`config.mk`:
```
export PLATFORM = asap7
export DESIGN_NAME = cla_subtractor_seq_ctrl
export DESIGN_NICKNAME = d
export VERILOG_FILES = /design/src/rtl/cla_subtractor_seq_ctrl.sv
export SDC_FILE = /design/constraint.sdc
export NUM_CORES = 1
export LEC_CHECK = 0
export CAP_MARGIN = 25
export CORE_AREA = 1 1 14.8 12.2
export CORNER = BC
export CTS_CLUSTER_DIAMETER = 8
export DETAILED_ROUTE_END_ITERATION = 8
export DIE_AREA = 0 0 15.8 13.2
export DONT_BUFFER_PORTS = 1
export GPL_TIMING_DRIVEN = 0
export HOLD_SLACK_MARGIN = 12.0
export PLACE_DENSITY = 0.77
export SLEW_MARGIN = 20
export SYNTH_ARGS = -nofsm -noshare
export SYNTH_HDL_FRONTEND = slang
export SYNTH_SLANG_ARGS = --single-unit
export TNS_END_PERCENT = 100
```
`constraint.sdc`:
```
# times in ps, capacitances in fF
create_clock -name clk -period 427 [get_ports clk]
set_input_delay 21.35 -clock clk [delete_from_list [all_inputs] [get_ports clk]]
set_output_delay 21.35 -clock clk [all_outputs]
set_load 2 [all_outputs]
```
`src/rtl/cla_subtractor_seq_ctrl.sv`:
```
`default_nettype none
// ============================================================================
//  Module      : carry_lookahead_subtractor
//  Description : N-bit combinational subtractor, o_diff = i_a - i_b - i_bin.
//                Every borrow is formed directly from generate/propagate
//                terms and the borrow-in, so no borrow ripples bit to bit.
//  Ports       : i_a, i_b  [N-1:0]  operands
//                i_bin              borrow-in
//                o_diff   [N-1:0]   difference
//                o_bout             borrow-out
//  Revision    : 1.0  initial release
// ============================================================================
module carry_lookahead_subtractor #(
    parameter int N = 8
) (
    input  logic [N-1:0] i_a,
    input  logic [N-1:0] i_b,
    input  logic         i_bin,
    output logic [N-1:0] o_diff,
    output logic         o_bout
);
    // Bit i generates a borrow when a=0,b=1 and passes one on when a==b.
    logic [N-1:0] w_gen;
    logic [N-1:0] w_prop;
    logic [N:0]   w_borrow;

    assign w_gen  = ~i_a & i_b;
    assign w_prop = ~(i_a ^ i_b);

    // Sum-of-products expansion:
    // borrow[i+1] = g[i] | p[i]g[i-1] | ... | p[i]..p[0]bin
    always_comb begin
        logic v_term;
        logic v_pp;
        w_borrow    = '0;
        w_borrow[0] = i_bin;
        for (int i = 0; i < N; i++) begin
            v_term = 1'b0;
            v_pp   = 1'b1;
            for (int j = i; j >= 0; j--) begin
                v_term = v_term | (v_pp & w_gen[j]);
                v_pp   = v_pp & w_prop[j];
            end
            w_borrow[i+1] = v_term | (v_pp & i_bin);
        end
    end

    assign o_diff = i_a ^ i_b ^ w_borrow[N-1:0];
    assign o_bout = w_borrow[N];
endmodule

// ============================================================================
//  Module      : cla_subtractor_seq_ctrl
//  Description : Limb-serial wide subtractor, diff = a - b - bin over
//                N*LIMBS bits. One N-bit lookahead subtractor is reused once
//                per cycle, LSB limb first, with the borrow carried between
//                limbs in a register. Valid/ready on both sides.
//  Ports       : clk, rst_n (async, active-low)
//                in_valid / in_ready    operand handshake (a, b, bin)
//                out_valid / out_ready  result handshake (diff, bout, zero)
//                busy                   operation in RUN or DONE
//  Revision    : 1.0  initial release
// ============================================================================
module cla_subtractor_seq_ctrl #(
    parameter int N     = 8,
    parameter int LIMBS = 4
) (
    input  logic             clk,
    input  logic             rst_n,
    input  logic             in_valid,
    output logic             in_ready,
    input  logic [N*LIMBS-1:0] a,
    input  logic [N*LIMBS-1:0] b,
    input  logic             bin,
    output logic             out_valid,
    input  logic             out_ready,
    output logic [N*LIMBS-1:0] diff,
    output logic             bout,
    output logic             zero,
    output logic             busy
);
    localparam int c_W     = N * LIMBS;
    localparam int c_IDX_W = (LIMBS > 1) ? $clog2(LIMBS) : 1;
    localparam logic [c_IDX_W-1:0] c_LAST_IDX = c_IDX_W'(LIMBS - 1);

    typedef enum logic [1:0] {
        S_IDLE = 2'd0,
        S_RUN  = 2'd1,
        S_DONE = 2'd2
    } state_t;

    state_t             r_state;
    state_t             w_state_next;
    logic [c_W-1:0]     r_a;
    logic [c_W-1:0]     r_b;
    logic [c_W-1:0]     r_diff;
    logic [c_W-1:0]     w_diff_next;
    logic               r_borrow;
    logic               r_zero;
    logic [c_IDX_W-1:0] r_idx;
    logic [N-1:0]       w_limb_diff;
    logic               w_limb_bout;
    logic               w_accept;
    logic               w_last;

    carry_lookahead_subtractor #(.N(N)) u_sub (
        .i_a    (r_a[r_idx*N +: N]),
        .i_b    (r_b[r_idx*N +: N]),
        .i_bin  (r_borrow),
        .o_diff (w_limb_diff),
        .o_bout (w_limb_bout)
    );

    assign w_last = (r_idx == c_LAST_IDX);

    // Full-width view of the result including the limb being produced now,
    // so the zero flag can be registered on the same edge as the last limb.
    always_comb begin
        w_diff_next                = r_diff;
        w_diff_next[r_idx*N +: N]  = w_limb_diff;
    end

    // ---------------- FSM: state register ----------------
    always_ff @(posedge clk or negedge rst_n) begin
        if (!rst_n) begin
            r_state <= S_IDLE;
        end else begin
            r_state <= w_state_next;
        end
    end

    // ---------------- FSM: next state and outputs ----------------
    always_comb begin
        w_state_next = r_state;
        in_ready     = 1'b0;
        out_valid    = 1'b0;
        busy         = 1'b1;
        w_accept     = 1'b0;
        case (r_state)
            S_IDLE: begin
                in_ready = 1'b1;
                busy     = 1'b0;
                w_accept = in_valid;
                if (in_valid) begin
                    w_state_next = S_RUN;
                end
            end
            S_RUN: begin
                if (w_last) begin
                    w_state_next = S_DONE;
                end
            end
            S_DONE: begin
                out_valid = 1'b1;
                if (out_ready) begin
                    w_state_next = S_IDLE;
                end
            end
            default: begin
                w_state_next = S_IDLE;
                busy         = 1'b0;
            end
        endcase
    end

    // ---------------- Datapath ----------------
    always_ff @(posedge clk or negedge rst_n) begin
        if (!rst_n) begin
            r_a      <= '0;
            r_b      <= '0;
            r_diff   <= '0;
            r_borrow <= 1'b0;
            r_zero   <= 1'b0;
            r_idx    <= '0;
        end else if (w_accept) begin
            r_a      <= a;
            r_b      <= b;
            r_borrow <= bin;
            r_idx    <= '0;
        end else if (r_state == S_RUN) begin
            r_diff   <= w_diff_next;
            r_borrow <= w_limb_bout;
            r_idx    <= r_idx + c_IDX_W'(1);
            if (w_last) begin
                r_zero <= (w_diff_next == '0);
            end
        end
    end

    assign diff = r_diff;
    assign bout = r_borrow;
    assign zero = r_zero;

endmodule
`default_nettype wire

```
==> metrics, run 1 <==
status finished, violations left; failing checks setup timing; die height 13.2 microns; fin cells 1087; Yosys warning total 1; Worst Hold Class in -> reg; Initial Util 0.554; routed wire length 2.26 mm; Hold EP r_b[16]$_DFFE_PN0P_; clock skew after layout 4.95 ps; Mapped Avg Cell Area 0.142 sq um; CTS Buffer Depth 2; Chip Width 15.8 microns; port bufs 0; Ports 106; Total GRT Usage 0.121; Worst path slowest cell DFFASRHQNx1; register area share after synthesis 0.458; most used cell, CP OA211x2; Hold Path Depth 5; RSZ-0062 raised after global routing true; final period utilization 1.00; Max Clk Rate 2330 MHz; launch point of the worst reg-to-reg path r_idx[0]$_DFFE_PN0P_; M3 Wirelength 1.10 mm; hpwl dp 1.43 mm; endpoints failing hold 0; Iter 0 DRT Violations 158; Area growth syn-to-layout 36.6%; clock transition at the registers of the reported paths 26 ps; GRT Max-Usage Layer M2; max_cap viols 0; Syn Std Cell Area 84.5 sq um; GR M2 Demand/Resource 0.297; Root Driver BUFx4; Slew HR 0.461; Crit Path Max Fanout 8; core region area 152 sq um; first-pass GRT wire length 3.19 mm; worst setup margin -1.36 ps; placed cell count 776; Rows 41; CTS tree done; Crit Path Class reg -> reg; GR Util M4 0.0403; die area 209 sq um; vias in the first global route 6256; # diodes 0; GRT Residual Overflow 0; largest net degree at the start of global routing 103; Worst R2R Setup Slack -1 ps; clk sink count 102; Num CTS Buffers 9; Vias 7333; Via density 6.75; critical-path cell list BUFx6f, BUFx12f, NAND2x2, OA211x2, AO211x2, OA211x2, OR2x2, INVx3, FAx1, INVx1, FAx1, BUFx3, NAND2x1, OA211x2, AND5x1, AND4x1, AND4x1, AND5x1, AO22x2; Arrival @ worst endpoint 470 ps; cell count after synthesis 593; M2 WL 752 microns; fin. max-slew vios 0; Register-to-Register Path Depth 19; Final min period 428 ps; Hold Startpoint b[16]; TNS Setup -1.36 ps; Max stage delay on crit path 45 ps; remaining antenna violation count 0; M3 GRT Util 0.227; Final Cell Area 115 sq um; r2r endpoint zero$_DFFE_PN0P_; Distinct cells, synth 38; nets 1072; H-tree depth 3; final setup vio count 1; M4 WL post-DR 335 microns; DR WL/cell 2.08 microns; Setup crit start kind register; number of synthesized register bits 102; drt pass-1 iters 4; clock latency on the worst-skew pair 53 ps; Crit path required time 468 ps; actual slew at the worst max-slew pin 173 ps; Setup crit end kind register; share of cells above drive strength 1 0.451; RD Place Congestion 0.591; placed inst area 91.4 sq um; Post-route DRC 0
-- through the flow --
stage	hold slack, ps	setup slack (ps)	utilization
after floorplan	4.45	-7.74	-
after CTS	-10.6	0.351	0.697
after detailed placement	12.3	-62.6	0.599
after global placement	12.3	-61.0	0.599
after global routing	12.5	-8.90	0.757
final	14.5	-1.36	0.757
-- kinds of logic (layout without fill, tap and decap cells) --
group,count (synthesis),count (layout),share of synthesized area
xor gates and xnor gates,3,3,0.00569
adders and majority gates,3,3,0.00725
AOI/OAI and AO/OA,196,196,0.262
buffers and inverters,103,414,0.0718
DFF,102,102,0.458
other,1,102,0.000518
and+or+nand+nor,185,185,0.195
-- sequential cells by signal, indices dropped and copies added, names as in the netlist --
register	count
r_a	32
bout	1
r_state	2
zero	1
r_b	32
r_idx	2
diff	32
-- repair_timing --
action	4_1_cts	5_1_grt
setup buffers	9	7
hold buffers	162	118
endpoints found under the setup margin	1	1
hold endpoints to repair	169	61
pin swaps	7	10
-- routing by layer --
layer / vias up / part of all wire
M1: 2689 / -
M2: 3884 / 0.33
M3: 683 / 0.49
M4: 77 / 0.15
M5: 0 / 0.032
M6: 0 / 0
M7: - / 0
-- worst max-delay path: cells and delay by family, from the launching register on --
kind | cells | cell delay, ps
buffers and inverters | 5 | 74
and+or+nand+nor | 7 | 135
DFF | 1 | 45
adders and majority gates | 2 | 44
AOI/OAI and AO/OA | 5 | 114
-- cell usage after synthesis --
library cell,instances,share of area
AND5x1,3,0.0041
NOR2x1,79,0.082
AND2x2,23,0.024
AO31x2,2,0.0055
XNOR2x2,3,0.0057
FAx1,3,0.0072
OAI21x1,7,0.0097
INVx1,67,0.035
AOI211x1,8,0.017
BUFx3,2,0.0021
TIEHIx1,1,0.00052
BUFx12f,1,0.0031
AOI221x1,1,0.0024
AO32x1,2,0.0028
OA221x2,1,0.0028
AND4x1,3,0.0036
AO21x1,106,0.11
AO211x2,13,0.036
NOR3x1,1,0.0019
OR3x1,6,0.0062
OR4x1,2,0.0024
OA31x2,1,0.0026
AO22x1,2,0.0031
AO22x2,1,0.0017
NAND2x1,35,0.036
OA211x2,27,0.037
DFFASRHQNx1,102,0.46
OAI22x1,1,0.0017
AO221x1,1,0.0017
BUFx6f,4,0.0069
INVx2,1,0.00069
AND3x1,18,0.019
AND2x4,1,0.0017
OR2x2,14,0.014
INVx4,1,0.0010
AOI21x1,5,0.0069
BUFx2,27,0.023
OA21x2,18,0.022
-- layout by cell type (no fill, tap or decap), types with 2 or more instances in the layout --
master | netlist | routed
AO32x1 | 2 | 2
DFFASRHQNx1 | 102 | 102
AO31x2 | 2 | 2
OA211x2 | 27 | 27
BUFx6f | 4 | 4
AOI211x1 | 8 | 8
OR3x1 | 6 | 6
OR2x2 | 14 | 14
OAI21x1 | 7 | 7
AO211x2 | 13 | 13
XNOR2x2 | 3 | 3
AND3x1 | 18 | 18
OA21x2 | 18 | 18
AOI21x1 | 5 | 5
FAx1 | 3 | 3
AND2x2 | 23 | 23
AO21x1 | 106 | 106
BUFx2 | 27 | 304
BUFx8 | 0 | 2
AND4x1 | 3 | 3
OR4x1 | 2 | 2
AO22x1 | 2 | 2
AND5x1 | 3 | 3
NOR2x1 | 79 | 79
NAND2x1 | 35 | 34
INVx5 | 0 | 5
BUFx4 | 0 | 9
TIEHIx1 | 1 | 102
BUFx3 | 2 | 18
INVx1 | 67 | 66
-- area by class of cell --
class / instances / area, sq um
well taps: 82 / 2.39
multi-input cells: 387 / 39.8
fillers: 699 / 37.0
repair buffers: 295 / 21.9
clock inverters: 7 / 1.18
tie cells: 102 / 4.46
inverters: 69 / 3.11
flip-flops and latches: 102 / 38.7
plain buffers: 34 / 3.00
clock buffers: 9 / 0.919
-- worst max-delay path by stage --
| stage | cells after the start | end | slack (ps) | from |
|---|---|---|---|---|
| finish | 19 | zero$_DFFE_PN0P_ | -1 | r_idx[0]$_DFFE_PN0P_ |
| global route | 19 | zero$_DFFE_PN0P_ | -9 | r_idx[0]$_DFFE_PN0P_ |
| CTS | 14 | zero$_DFFE_PN0P_ | 0.4 | r_idx[0]$_DFFE_PN0P_ |
| detailed placement | 18 | zero$_DFFE_PN0P_ | -63 | r_idx[0]$_DFFE_PN0P_ |
| global placement | 18 | zero$_DFFE_PN0P_ | -61 | r_idx[0]$_DFFE_PN0P_ |
| floorplan | 18 | zero$_DFFE_PN0P_ | -8 | r_idx[0]$_DFFE_PN0P_ |
Power of run 1 is not shown: default switching activity piles up to over one toggle a cycle in this logic, so the estimate is an artifact.
==> inputs of run 2 (changes only) <==
CORE_AREA = 1 1 15 12.4   (was 1 1 14.8 12.2)
DIE_AREA = 0 0 16 13.4   (was 0 0 15.8 13.2)
PLACE_DENSITY = 0.68   (was 0.77)
clock period = 525 ps   (was 427 ps; I/O delays follow)
==> metrics, run 2 (synthesis results as in run 1) <==
CTS Buffer Depth 2 (unchanged); nets 1047 (-2.3%); largest net degree at the start of global routing 103 (unchanged); Initial Util 0.548 (-0.00644); vias in the first global route 6253 (-0.048%); most frequent cells in the layout BUFx2 (294), AO21x1 (106), DFFASRHQNx1 (102), TIEHIx1 (102), NOR2x1 (79); max_cap viols 0 (unchanged); Num CTS Buffers 9 (unchanged); remaining antenna violation count 0 (unchanged); Register-to-Register Path Depth 18 (-1); Total GRT Usage 0.120 (-0.00145); fin. max-slew vios 0 (unchanged); Iter 0 DRT Violations 159 (+0.63%); M3 Wirelength 1.08 mm (-1.8%); DR WL/cell 2.13 microns (+2.2%); clk sink count 102 (unchanged); CTS tree done; status finished clean; Area growth syn-to-layout 34.6%; Final Cell Area 114 sq um (-1.5%); Slew HR 0.511 (+0.0501); final setup vio count 0 (-1); die height 13.4 microns (+1.5%); Ports 106 (unchanged); Crit path required time 566 ps (+97 ps); core region area 154 sq um (+1.2%); clock skew after layout 5.56 ps (+0.613 ps); pre-CTS setup slack 18.6 ps (+81.2 ps); die area 214 sq um (+2.8%); clock latency on the worst-skew pair 53 ps (about the same); Chip Width 16 microns (+1.3%); port bufs 0 (unchanged); hpwl dp 1.45 mm (+1.9%); clock transition at the registers of the reported paths 25 ps (about the same); Arrival @ worst endpoint 541 ps (+71 ps); Post-route DRC 0 (unchanged); delay-heaviest family, CP simple AND/OR/NAND/NOR gates; Via density 6.87 (+1.8%); M2 WL 803 microns (+6.8%); Worst Hold Class in -> async; Vias 7292 (-0.56%); Worst R2R Setup Slack 25 ps (+26 ps); Worst path slowest cell FAx1; endpoints failing hold 0 (unchanged); GRT Residual Overflow 0 (unchanged); crit path buf inv count 4 (-1); Root Driver BUFx4; share of cells above drive strength 1 0.435 (-0.0161); launch point of the worst reg-to-reg path r_idx[0]$_DFFE_PN0P_; worst setup margin 24.9 ps (+26.3 ps); Max Clk Rate 2000 MHz (-14%); critical-path cell list BUFx6f, BUFx12f, NAND2x1, OA211x2, AO211x2, OA211x2, OR2x2, INVx1, FAx1, INVx1, FAx1, NAND2x1, OA211x2, AND5x1, AND4x1, AND4x1, AND5x1, AO22x2; Max stage delay on crit path 87 ps (+42 ps); Rows 41 (unchanged); RSZ-0062 raised after global routing false; M4 WL post-DR 304 microns (-9.3%); routed wire length 2.26 mm (-0.13%); Hold WS 13.8 ps (-0.782 ps); drt pass-1 iters 4 (unchanged); Setup crit end kind register; Crit Path Max Fanout 10 (+2); actual slew at the worst max-slew pin 157 ps (-16.0 ps); most common cell after layout, fill and taps aside BUFx2; Setup crit start kind register; H-tree depth 3 (unchanged); final period utilization 0.953 (-0.0506); RD Place Congestion 0.566 (-4.2%); most used cell, CP OA211x2; first-pass GRT wire length 3.24 mm (+1.6%); # diodes 0 (unchanged); r2r endpoint zero$_DFFE_PN0P_; TNS Setup 0 ps (+1.36 ps); placed inst area 91.3 sq um (about the same); Crit Path Class reg -> reg; Final min period 500 ps (+71.7 ps); critical path depth in cells 18 (-1)
==> run 2: cell types whose count changed in the layout (fill, tap and decap cells not counted), sizes merged <==
cell and delta:
BUF -24, INV -2, CKINVDC +1
==> run 2: stage by stage <==
stage	util	std cells
5_1_grt	0.737	1062
3_5_place_dp	0.592	776
3_3_place_gp	0.592	776
6_report	0.737	1062
4_1_cts	0.685	951
2_1_floorplan	-	694
==> run 2: layer usage <==
metal | up-vias | part of all wire | GRT usage
M1 | 2639 | - | -
M5 | 0 | 0.031 | 0.0314
M4 | 80 | 0.13 | 0.0452
M2 | 3973 | 0.36 | 0.292
M7 | - | 0 | 0
M6 | 0 | 0 | 0
M3 | 600 | 0.48 | 0.222
==> run 2: final cells by class <==
cell class                 instances  area [sq um]
tie                              102          4.46
tap                               82          2.39
inverter                          69          3.08
timing repair buffer             270          19.9
buffer                            34          2.99
clock buffer                      10          1.15
clock inverter                     6          1.36
multi-input combinational        387          39.7
sequential                       102          38.7
fill                             745          40.5
==> run 2: timing repair <==
| item | 4_1_cts | 5_1_grt |
|---|---|---|
| hold endpoints to repair | 168 | 55 |
| setup endpoints to repair | 0 | 1 |
| hold buffers | 159 | 110 |
| setup buffers | 0 | 1 |
==> run 2: worst max path at each step <==
stage                    startpoint               end
6_report       r_idx[0]$_DFFE_PN0P_  zero$_DFFE_PN0P_
5_1_grt        r_idx[0]$_DFFE_PN0P_  zero$_DFFE_PN0P_
4_1_cts        r_idx[0]$_DFFE_PN0P_  zero$_DFFE_PN0P_
3_5_place_dp   r_idx[0]$_DFFE_PN0P_  zero$_DFFE_PN0P_
3_3_place_gp   r_idx[0]$_DFFE_PN0P_  zero$_DFFE_PN0P_
2_1_floorplan  r_idx[0]$_DFFE_PN0P_  zero$_DFFE_PN0P_
==> run 2: tightest hold or removal path: stages <==
cell and delay [ps]:
BUFx2 10, BUFx2 12, BUFx8 15, BUFx8 33
Power of run 2 is left out for the same reason.
==> inputs of run 3 (changes only) <==
BUFFER_PORTS_ARGS = -buffer_cell BUFx4_ASAP7_75t_R   (was default)
DONT_BUFFER_PORTS = default   (was 1)
PLACE_DENSITY = 0.74   (was 0.68)
==> metrics, run 3 (synthesis results as in run 1) <==
status finished clean; drt pass-1 iters 4 (unchanged); Arrival @ worst endpoint 551 ps (+10 ps); Ports 106 (unchanged); delay-heaviest family, CP simple AND/OR/NAND/NOR gates; Slew HR 0.513 (+0.00248); Rows 41 (unchanged); Final min period 514 ps (+13.5 ps); share of cells above drive strength 1 0.425 (-0.00998); Worst path slowest cell FAx1; post_cts resized 0; Initial Util 0.548 (unchanged); Worst R2R Setup Slack 11 ps (-13 ps); H-tree depth 3 (unchanged); Setup Buffers After CTS 0 (unchanged); Setup crit end kind register; critical-path cell list BUFx6f, BUFx12f, NAND2x1, OA211x2, AO211x2, OA211x2, OR2x2, INVx1, FAx1, INVx1, AND3x1, AND5x1, AND5x1, AND4x1, AND4x1, AND5x1, AO22x2; fin. max-slew vios 0 (unchanged); routed wire length 2.13 mm (-5.5%); hpwl dp 1.49 mm (+2.7%); most frequent cells in the layout BUFx2 (174), BUFx4 (114), AO21x1 (106); clock skew after layout 4.97 ps (-0.586 ps); Vias 7218 (-1.0%); launch point of the worst reg-to-reg path r_idx[0]$_DFFE_PN0P_; hold_buf cts 134 (-16%); Max Clk Rate 1950 MHz (-2.6%); RD Place Congestion 0.565 (-0.18%); GRT Residual Overflow 0 (unchanged); Total GRT Usage 0.120 (+0.000251); core region area 154 sq um (unchanged); actual slew at the worst max-slew pin 156 ps (-0.794 ps); Root Driver BUFx4; RSZ-0062 raised after global routing false; Area growth syn-to-layout 36.6%; die area 214 sq um (unchanged); Num CTS Buffers 9 (unchanged); Iter 0 DRT Violations 138 (-13%); Crit Path Class reg -> reg; most common cell after layout, fill and taps aside BUFx2; max_cap viols 0 (unchanged); r2r endpoint zero$_DFFE_PN0P_; most used cell, CP AND5x1; clock latency on the worst-skew pair 52 ps (about the same); port bufs 105 (+105); final period utilization 0.978 (+0.0256); Worst Hold Class in -> async; Chip Width 16 microns (unchanged); Post-route DRC 0 (unchanged); clock transition at the registers of the reported paths 24 ps (-2 ps); endpoints failing hold 0 (unchanged); DR WL/cell 2.04 microns (-4.0%); final setup vio count 0 (unchanged); clk sink count 102 (unchanged); remaining antenna violation count 0 (unchanged); CTS tree done; CTS Buffer Depth 2 (unchanged); # diodes 0 (unchanged); Via density 6.91 (+0.60%); crit path buf inv count 4 (unchanged); Crit path required time 563 ps (-3 ps); first-pass GRT wire length 3.32 mm (+2.4%); Register-to-Register Path Depth 17 (-1); nets 1030 (-1.6%); largest net degree at the start of global routing 103 (unchanged); Max stage delay on crit path 94 ps (+7 ps); TNS Setup 0 ps (unchanged); Crit Path Max Fanout 10 (unchanged); die height 13.4 microns (unchanged); FILL cells 736 (-1.2%); Setup crit start kind register; vias in the first global route 6463 (+3.4%)
-- run 3: cell types whose count changed in the layout (fill, tap and decap cells not counted), sizes merged --
cell and delta:
BUF -16, CKINVDC -1
-- run 3: final cells by class --
class | instances | area, sq um | share of cell area
clock inverter | 5 | 0.948 | 0.00821
sequential | 102 | 38.7 | 0.335
inverter | 69 | 3.08 | 0.0267
tap | 82 | 2.39 | 0.0207
timing repair buffer | 253 | 21.8 | 0.189
tie | 102 | 4.46 | 0.0387
buffer | 34 | 2.99 | 0.0259
clock buffer | 11 | 1.39 | 0.0120
multi-input combinational | 387 | 39.7 | 0.344
-- run 3: how the worst max path moves through the flow --
stage | from | cells after the start | endpoint
finish | r_idx[0]$_DFFE_PN0P_ | 17 | zero$_DFFE_PN0P_
global route | r_idx[0]$_DFFE_PN0P_ | 17 | zero$_DFFE_PN0P_
CTS | r_idx[0]$_DFFE_PN0P_ | 17 | zero$_DFFE_PN0P_
global placement | r_idx[0]$_DFFE_PN0P_ | 17 | zero$_DFFE_PN0P_
floorplan | r_idx[0]$_DFFE_PN0P_ | 18 | zero$_DFFE_PN0P_
detailed placement | r_idx[0]$_DFFE_PN0P_ | 17 | zero$_DFFE_PN0P_
-- run 3: metrics by stage --
stage,utilization,instances,hold slack (ps),cell area (sq um),setup WS [ps]
after floorplan,-,694,9.35,88.9,81.2
after global placement,0.661,881,38.4,102,19.5
after detailed placement,0.661,881,38.4,102,23.7
after CTS,0.740,1031,12.7,114,18.6
after global routing,0.748,1045,12.1,115,0.391
final,0.748,1045,13.4,115,11.4
-- run 3: metal layers --
layer / wire (microns) / up-vias / track usage
M1: - / 2605 / -
M2: 803 / 3909 / 0.307
M3: 993 / 633 / 0.223
M4: 274 / 71 / 0.0333
M5: 63 / 0 / 0.0275
M6: 0 / 0 / 0
M7: 0 / - / 0
-- run 3: worst register-to-register path: stages (launching register included) --
cell,delay (ps)
DFFASRHQNx1,45
BUFx6f,18
BUFx12f,19
NAND2x1,6
OA211x2,29
AO211x2,20
OA211x2,27
OR2x2,18
INVx1,14
FAx1,94
INVx1,35
AND3x1,21
AND5x1,30
AND5x1,30
AND4x1,23
AND4x1,23
AND5x1,31
AO22x2,17
Power of run 3 is left out for the same reason.
